**config.mk**
```make
export PLATFORM = ihp-sg13g2
export DESIGN_NAME = minmax_scan_ctrl
export DESIGN_NICKNAME = d
export VERILOG_FILES = /design/src/rtl/minmax_scan_ctrl.sv
export SDC_FILE = /design/constraint.sdc
export NUM_CORES = 1
export LEC_CHECK = 0
export ABC_AREA = 1
export BUFFER_PORTS_ARGS = -buffer_cell sg13g2_buf_4
export CORE_MARGIN = 30
export CORE_UTILIZATION = 30
export DETAILED_ROUTE_END_ITERATION = 8
export PLACE_DENSITY_LB_ADDON = 0.3
export REMOVE_ABC_BUFFERS = 1
export SKIP_CTS_REPAIR_TIMING = 1
export SYNTH_ARGS = -nofsm -noshare
export SYNTH_HDL_FRONTEND = slang
export SYNTH_SLANG_ARGS = --single-unit
```
**constraint.sdc**
```tcl
create_clock -name clk -period 1.6 [get_ports clk]
set_input_delay 0.24 -clock clk [delete_from_list [all_inputs] [get_ports clk]]
set_output_delay 0.24 -clock clk [all_outputs]
set_load 0.005 [all_outputs]
```
**src/rtl/minmax_scan_ctrl.sv**
```systemverilog
// Burst min/max scanner: walks a valid/ready sample stream and tracks the extreme
// values and their first-occurrence indices using one shared magnitude comparator.

module mag_cmp4 (
  input  logic [3:0] a,
  input  logic [3:0] b,
  output logic       eq,
  output logic       gt,
  output logic       lt
);
  assign eq = (a == b);
  assign gt = (a > b);
  assign lt = (a < b);
endmodule

// state   | meaning
// IDLE    | waiting for start with a non-zero len
// FIRST   | accept sample 0, seeds max/min directly
// WAIT    | accept next sample into smp/sidx
// CMP_MAX | comparator b = max_val, update max on greater
// CMP_MIN | comparator b = min_val, update min on lesser
// DONE    | one-cycle done pulse, results final
module minmax_scan_ctrl #(
  parameter int CNT_W = 4
) (
  input  logic             clk,
  input  logic             rst,
  input  logic             start,
  input  logic [CNT_W-1:0] len,
  input  logic             in_valid,
  input  logic [3:0]       in_data,
  output logic             in_ready,
  output logic             busy,
  output logic             done,
  output logic [3:0]       max_val,
  output logic [CNT_W-1:0] max_idx,
  output logic [3:0]       min_val,
  output logic [CNT_W-1:0] min_idx
);

  typedef enum logic [2:0] {
    IDLE    = 3'd0,
    FIRST   = 3'd1,
    WAIT    = 3'd2,
    CMP_MAX = 3'd3,
    CMP_MIN = 3'd4,
    DONE    = 3'd5
  } state_t;

  state_t           state, state_nxt;
  logic [CNT_W-1:0] len_q;
  logic [CNT_W-1:0] cnt;
  logic [CNT_W-1:0] sidx;
  logic [3:0]       smp;
  logic [3:0]       cmp_b;
  logic             cmp_eq, cmp_gt, cmp_lt;
  logic             upd_max, upd_min;

  assign cmp_b = (state == CMP_MAX) ? max_val : min_val;

  mag_cmp4 u_cmp (
    .a  (smp),
    .b  (cmp_b),
    .eq (cmp_eq),
    .gt (cmp_gt),
    .lt (cmp_lt)
  );

  // ties never update, so the earliest index is kept for both extremes
  assign upd_max = (state == CMP_MAX) && cmp_gt && !cmp_eq;
  assign upd_min = (state == CMP_MIN) && cmp_lt && !cmp_eq;

  always_ff @(posedge clk) begin
    if (rst) begin
      state <= IDLE;
    end else begin
      state <= state_nxt;
    end
  end

  always_comb begin
    state_nxt = state;
    in_ready  = 1'b0;
    busy      = 1'b1;
    done      = 1'b0;
    case (state)
      IDLE: begin
        busy = 1'b0;
        if (start && (len != '0)) state_nxt = FIRST;
      end
      FIRST: begin
        in_ready = 1'b1;
        if (in_valid) state_nxt = (len_q == CNT_W'(1)) ? DONE : WAIT;
      end
      WAIT: begin
        in_ready = 1'b1;
        if (in_valid) state_nxt = CMP_MAX;
      end
      CMP_MAX: state_nxt = CMP_MIN;
      CMP_MIN: state_nxt = (cnt == len_q) ? DONE : WAIT;
      DONE: begin
        done      = 1'b1;
        state_nxt = IDLE;
      end
      default: state_nxt = IDLE;
    endcase
  end

  always_ff @(posedge clk) begin
    if (rst) begin
      len_q   <= '0;
      cnt     <= '0;
      sidx    <= '0;
      smp     <= '0;
      max_val <= '0;
      max_idx <= '0;
      min_val <= '0;
      min_idx <= '0;
    end else begin
      case (state)
        IDLE: begin
          if (start && (len != '0)) begin
            len_q <= len;
            cnt   <= '0;
          end
        end
        FIRST: begin
          if (in_valid) begin
            max_val <= in_data;
            min_val <= in_data;
            max_idx <= '0;
            min_idx <= '0;
            cnt     <= CNT_W'(1);
          end
        end
        WAIT: begin
          if (in_valid) begin
            smp  <= in_data;
            sidx <= cnt;
            cnt  <= cnt + CNT_W'(1);
          end
        end
        default: ;
      endcase
      if (upd_max) begin
        max_val <= smp;
        max_idx <= sidx;
      end
      if (upd_min) begin
        min_val <= smp;
        min_idx <= sidx;
      end
    end
  end

endmodule
```
Yosys cells after proc, flatten, opt, wreduce, memory -nomap -nowiden
Index checks and enable logic that the tools add are counted.

Flip-flop bits (word level): 35. Output and inout bits: 19. Logic and storage cells: 65.

$add $sub $neg: 1. Order comparisons: 2. Equality and inequality tests: 11. Muxes and demuxes: 22. Reduce and logical (&&, ||, !) cells: 20.

Operator list (number): $mux 4 (12); $mux 3 (5); $pmux 3 s5 (1); $pmux 4 s3 (1); $eq 4x4->1 (2); $reduce_and 2->1 (4); $reduce_bool 2->1 (4); $eq 3x2->1 const B (2); $eq 3x3->1 const B (2); $ne 2x2->1 const B (3); $logic_and 1x1->1 (5); $add 4x1->4 const B (1); $eq 4x1->1 const B (1); $gt 4x4->1 (1); $lt 4x4->1 (1); $reduce_and 4->1 (1); $reduce_bool 4->1 (1); $eq 3x1->1 const B (1); $logic_not 3->1 (1); $mux 1 (3); $reduce_and 3->1 (1); $reduce_bool 3->1 (1); $reduce_or 2->1 (1); $logic_not 1->1 (1).

Longest topological paths before layout
Gate-level depths: netlist of run 1.

Depth in word-level cells: 7. Depth in mapped cells: 14. Depth with buffers taken out: 14.

Hierarchy
From an unflattened synthesis of run 1, not the netlist that was laid out.

Cell total of the unflattened synthesis: 236. Area, all modules: 3488.5 µm².

Modules (own cells, without submodules): minmax_scan_ctrl (instances 1, cells each 207, area an instance 3220.0 µm²); mag_cmp4 (instances 1, cells each 29, area an instance 268.5 µm²).

Worst setup path before layout of run 1
Ideal clock, no wire load.

Path kind: register to register. Start: reg state[1]. End: reg min_idx[0]. Library setup time: 0.126 ns. Arrival: 1.147 ns. Data required time: 1.474 ns. Setup slack: 0.327 ns. Cell stages (with the launch flop): 15. Buffers on the path: 0. Clock period less this slack: 1.273 ns. Path through: dfrbpq_1 > nand2_1 > nor2b_2 > nand2_2 > nand2_2 > nand2_1 > nand2_1 > nand2_1 > nor2_1 > nor2b_2 > nand2_2 > inv_4 > nor2_2 > nand2_1 > a21oi_1.

Longest elaborated chain between the ends: 7. Elaborated cells on any way between the ends: 13. Those cells by class: 1 x order compare; 4 x eq/ne; 2 x mux; 6 x reduce/logical.

RTL lines: start, declared (RTL line 50) `state_t state, state_nxt;`; start signal, assigned (RTL line 77) `state <= state_nxt;`; $eq 3x2->1 (RTL line 59) `assign cmp_b = (state == CMP_MAX) ? max_val : min_val;`; $mux 4 (RTL line 59); $lt 4x4->1 / $eq 4x4->1 (equally long branches) (RTL line 13, 11); $logic_and 1x1->1 / $logic_not 1->1 (equally long branches) (RTL line 71) `assign upd_min = (state == CMP_MIN) && cmp_lt && !cmp_eq;`; $logic_and 1x1->1 (RTL line 71); $reduce_bool 2->1 (no line); $reduce_and 2->1 (no line); end signal, assigned (RTL line 151) `min_idx <= sidx;`; end, declared (RTL line 38) `output logic [CNT_W-1:0] min_idx`.

Several ways; a longest one is shown, not always the timed one. A chain may end at the register's enable or synchronous reset.

Worst setup path after layout of run 1
Start: reg state[1]. End: reg min_idx[3].

Same word-level chain as after synthesis.

==> reports/results.ini, run 1 <==
[clock_network]
cts_buffer_depth = 2
htree_levels = 3
cts_made_buffers = 9
cts_sinks = 35
clk_pin_slew_ns = 0.04
cts_tree = built
clkLatencyLatePin_ns = 0.23
cts_root_buf = buf_4

[drt]
drc = 0
drt_wl_total_um = 7330
wl_metal3_um = 3180
wl_metal4_um = 214
via_per_inst = 5.29
dr_total_vias = 1798
routedLengthmetal2_um = 3940
wl_per_cell_um = 21.6
first_pass_iters = 4
antenna_left = 0
drt_iter0_drc = 59

[timing]
fmax_ghz = 0.670
rsz0062_at_grt = yes
drv_fanout = 0
skew_ns = 0.00697
finalCritPeriodShare_pct = 93.2
setup_viol = 0
hold_viol_final = 0
drv_slew = 0
final.min_clock_period_ns = 1.49
worst_slew_pin_slew_ns = 0.277
relSlewSlack_pct = 88.9

[die]
die_area_mm2 = 0.0284
taps = 0
die_x_um = 169
die_h_um = 169
rows = 28
start_util_pct = 31.0
core_area_mm2 = 0.0114
ioPinCount = 31

[global_routing]
grt_max_degree = 9
grtUsageTotal_pct = 3.69
antenna_found_initial = 0
grt_pass1_vias = 1805
grt_pass1_wl_um = 11600
overflow = 0

[final_layout]
diodes = 0
area_growth_pct = 26.0
stdcell_count = 340
mostFrequentLayoutCells = nand2_1 (44), buf_4 (40), a21oi_1 (37)
drive_above_1_share_pct = 16.2
fillers = 767
finalNetCount = 349
final_common_cell = nand2_1
fin_util_pct = 39.0

[worst_setup_path]
cp_top_family = simple AND/OR/NAND/NOR gates
crit_required_ns = 1.70
path_class = reg2reg
crit_chain = nand2_1 -> nor2b_2 -> buf_8 -> nand2_2 -> nand2_2 -> nand2_1 -> nand2_1 -> nand2_1 -> nor2_1 -> nor2b_2 -> nand2_2 -> inv_4 -> nor2_2 -> nand2_1 -> a21oi_1
critPathBufInv = 2
endpoint_kind = register
crit_fanout = 8
cp_slowest_cell = dfrbpq_1
critical_path.max_stage_delay_ns = 0.24
worstPathArrival_ns = 1.59
cp_common_cell = nand2_1
start_kind = register

[synthesis]
synth-seq-cells = 35
syn_area_per_cell_um2 = 13.9
synthCells = 255
synth.cell_area_mm2 = 0.00354
yosysUniqueCellTypes = 23
seq_area_frac_synth_pct = 48.4
synth_warnings = 1

[min_path]
hp-class = in2reg

[power_and_ir_drop]
p_per_area_mw_per_mm2 = 574
p_leak_nw = 448
ir_worst_vdd_v = 0.00394

[run]
cap_viol_max_count = 0

[run_status]
run_status = completed

[place]
gp_congestion = 0.499
hpwl_um = 5860
dp.cells = 323
port_buffers = 30

-- worst min-delay path, stage by stage --
cell	delay, ns
buf_4	0.06
inv_1	0.03
a21oi_1	0.05
-- report_power, final --
part | total, mW | internal [mW] | switching (mW)
Combinational | 0.698 | 0.295 | 0.403
Clock | 0.442 | 0.215 | 0.226
Sequential | 1.42 | 1.35 | 0.0759
Total | 2.56 | 1.86 | 0.704
-- flip-flops by register name, indices dropped and copies added, names as in the netlist --
name / cells
cnt: 4
len_q: 4
max_idx: 4
max_val: 4
min_idx: 4
min_val: 4
sidx: 4
smp: 4
state: 3
-- cell type report --
cell class	instances	area, µm²	share of cell area [%]
flip-flops and latches	35	1710	38.4
multi-input cells	182	1600	35.9
repair buffers	41	541	12.1
tie cells	35	254	5.70
inverters	33	191	4.27
clock buffers	9	131	2.93
clock inverters	5	27.2	0.610
-- cells by family after synthesis --
| kind of cell | after synthesis | synth area share [%] |
|---|---|---|
| AND/OR/NAND/NOR | 121 | 28.5 |
| AO/OA/AOI/OAI | 57 | 15.0 |
| buffers and inverters | 37 | 6.20 |
| flip-flops | 35 | 48.4 |
| XOR/XNOR | 4 | 1.64 |
| other | 1 | 0.205 |
-- synthesized netlist by cell type (all sizes together) --
cell,number,area [µm²]
a21o,2,25.4
a21oi,37,336
a221oi,1,14.5
and3,1,12.7
buf,4,29.0
dfrbpq,35,1710
inv,33,191
nand2,47,352
nand2b,7,68.9
nand3,18,163
nor2,25,196
nor2b,11,107
nor3,11,99.8
nor4,1,10.9
o21ai,17,154
tiehi,1,7.26
xnor2,3,43.5
xor2,1,14.5
-- per-stage QoR --
stage | area [µm²] | TNS [ns] | hold slack [ns] | setup WS [ns] | total power [mW]
after global placement | 4250 | 0 | 0.300 | 0.134 | 2.11
after floorplan | 3760 | 0 | 0.276 | 0.331 | 1.88
after global routing | 4460 | -0.0102 | 0.144 | -0.0102 | 2.72
final | 4460 | 0 | 0.171 | 0.108 | 2.56
after detailed placement | 4250 | 0 | 0.296 | 0.0571 | 2.12
after CTS | 4410 | 0 | 0.161 | 0.0258 | 2.57
-- per-layer routing --
| layer | GRT usage, % | vias to the layer above | share of wire, % |
|---|---|---|---|
| Metal3 | 5.93 | 35 | 43 |
| Metal5 | 0 | - | 0 |
| Metal4 | 0 | 0 | 2.9 |
| Metal1 | - | 994 | - |
| Metal2 | 9.16 | 769 | 54 |
-- final timing paths --
kind	startpoint	end	slack, ns	cells after the start
hold / removal	len[1]	len_q[1]$_SDFFE_PP0P_	0.17	3
setup / recovery	state[1]$_SDFFE_PP0P_	min_idx[3]$_SDFFE_PP0P_	0.11	15
setup reg to reg	state[1]$_SDFFE_PP0P_	min_idx[3]$_SDFFE_PP0P_	0.11	15
hold reg to reg	max_idx[0]$_SDFFE_PP0P_	max_idx[0]$_SDFFE_PP0P_	0.31	2
Note: power is estimated with default switching activity, not from simulation.
==> inputs of run 2 (changes only) <==
Clock period 1.6 ns to 1.7 ns, I/O delays scaled along.
==> reports/results.ini, run 2 (same netlist as run 1, synthesis figures left out) <==
[run_status]
run_status = completed

[timing]
finalCritPeriodShare_pct = 88.7
skew_ns = 0.00673
setup_ws_ns = 0.193
relSlewSlack_pct = 88.4
setup_viol = 0
drv_fanout = 0
fmax_ghz = 0.663
final.min_clock_period_ns = 1.51
final.setup.tns_ns = 0
drv_slew = 0
worst_slew_pin_slew_ns = 0.290
rsz0062_at_grt = no
hold_viol_final = 0

[power_and_ir_drop]
power.share.clock_pct = 16.9
power.combinational.fraction_pct = 27.1
p_leak_nw = 449
power.internal_mw = 1.74
p_switching_mw = 0.647
seq_power_share_pct = 56.0
ir_worst_vdd_v = 0.00226
p_sw_share_pct = 27.1
p_per_area_mw_per_mm2 = 539

[clock_network]
cts_buffer_depth = 2
cts_tree = built
clk_pin_slew_ns = 0.04
cts_sinks = 35
clkLatencyLatePin_ns = 0.23
htree_levels = 3
cts_made_buffers = 9
cts_root_buf = buf_4

[worst_setup_path]
path_class = reg2reg
crit_fanout = 8
crit_required_ns = 1.80
start_kind = register
endpoint_kind = register
worstPathArrival_ns = 1.61

[final_layout]
area_growth_pct = 25.2
final_common_cell = nand2_1
fin_util_pct = 38.8
finalNetCount = 349
mostFrequentLayoutCells = nand2_1 (44), buf_4 (39), a21oi_1 (37)
multi_input_area_mm2 = 0.00160
drive_above_1_share_pct = 15.3
seq_area_mm2 = 0.00172
diodes = 0
fillers = 773

[drt]
antenna_left = 0
drc = 0
dr_total_vias = 1777
via_per_inst = 5.23
first_pass_iters = 4
wl_per_cell_um = 21.4
drt_wl_total_um = 7260
drt_iter0_drc = 52

[die]
start_util_pct = 31.0
die_h_um = 169
core_area_mm2 = 0.0114
die_area_mm2 = 0.0284
ioPinCount = 31
rows = 28
taps = 0
die_x_um = 169

[run]
cap_viol_max_count = 0

[place]
gp_congestion = 0.498
hpwl_um = 5830
port_buffers = 30
dp_slack_ns = 0.171

[global_routing]
antenna_found_initial = 0
use_metal3_pct = 5.71
metal4_usage_pct = 0
top_usage_layer = Metal2
grt_use_metal2_pct = 9.24
grt_pass1_wl_um = 11500
grt_max_degree = 9
overflow = 0
grt_pass1_vias = 1801
grtUsageTotal_pct = 3.64

[min_path]
hp-class = in2reg

==> run 2: cell count changes in the layout (fill, tap and decap cells not counted) <==
cell,previous run,this run
dfrbpq_2,0,1
buf_1,8,11
buf_2,1,0
dfrbpq_1,35,34
buf_4,40,39
buf_8,1,0
nor2_2,5,4
nor2_1,20,21
==> run 2: layer usage <==
metal   vias up  wire [µm]  share of wire (%)
Metal1      996          -                  -
Metal2      757       4010                 55
Metal3       24       3090                 43
Metal4        0        162                2.2
Metal5        -          0                  0
==> run 2: cell type report <==
class                           instances  area share (%)
Timing Repair Buffer                   41            11.6
Clock inverter                          5           0.614
Sequential cell                        35            38.7
Multi-Input combinational cell        182            36.1
Inverter                               33            4.30
Clock buffer                            9            2.95
Tie cell                               35            5.73
==> run 2: worst max-delay path: stages, from the launching register on <==
cell and delay [ns]:
dfrbpq_1 0.22, nand2_1 0.08, nor2b_2 0.14, nand2_2 0.10
nand2_2 0.06, nand2_1 0.05, nand2_1 0.05, nand2_1 0.08
nor2_1 0.09, nor2b_2 0.09, nand2_2 0.08, inv_4 0.04
nor2_2 0.14, nand2_1 0.08, a21oi_1 0.08
==> run 2: final timing paths <==
kind	from	end	slack [ns]	cells past startpoint
min	len[1]	len_q[1]$_SDFFE_PP0P_	0.19	3
min reg2reg	max_idx[3]$_SDFFE_PP0P_	max_idx[3]$_SDFFE_PP0P_	0.31	2
max	state[0]$_SDFFE_PP0P_	min_idx[1]$_SDFFE_PP0P_	0.19	14
max reg2reg	state[0]$_SDFFE_PP0P_	min_idx[1]$_SDFFE_PP0P_	0.19	14
==> run 2: power by group through the flow <==
stage,clock [mW],sequential [mW],combinational [mW]
after floorplan,0,1.33,0.441
after global placement,0,1.35,0.633
after detailed placement,0,1.35,0.641
after CTS,0.424,1.34,0.645
after global routing,0.462,1.35,0.733
final,0.404,1.34,0.646
==> run 2: through the flow <==
stage,instances,hold slack (ns),power [mW],area [µm²]
floorplan,285,0.276,1.77,3760
global placement,322,0.300,1.98,4240
detailed placement,322,0.296,1.99,4240
CTS,336,0.172,2.41,4400
global route,340,0.161,2.54,4430
finish,340,0.188,2.39,4430
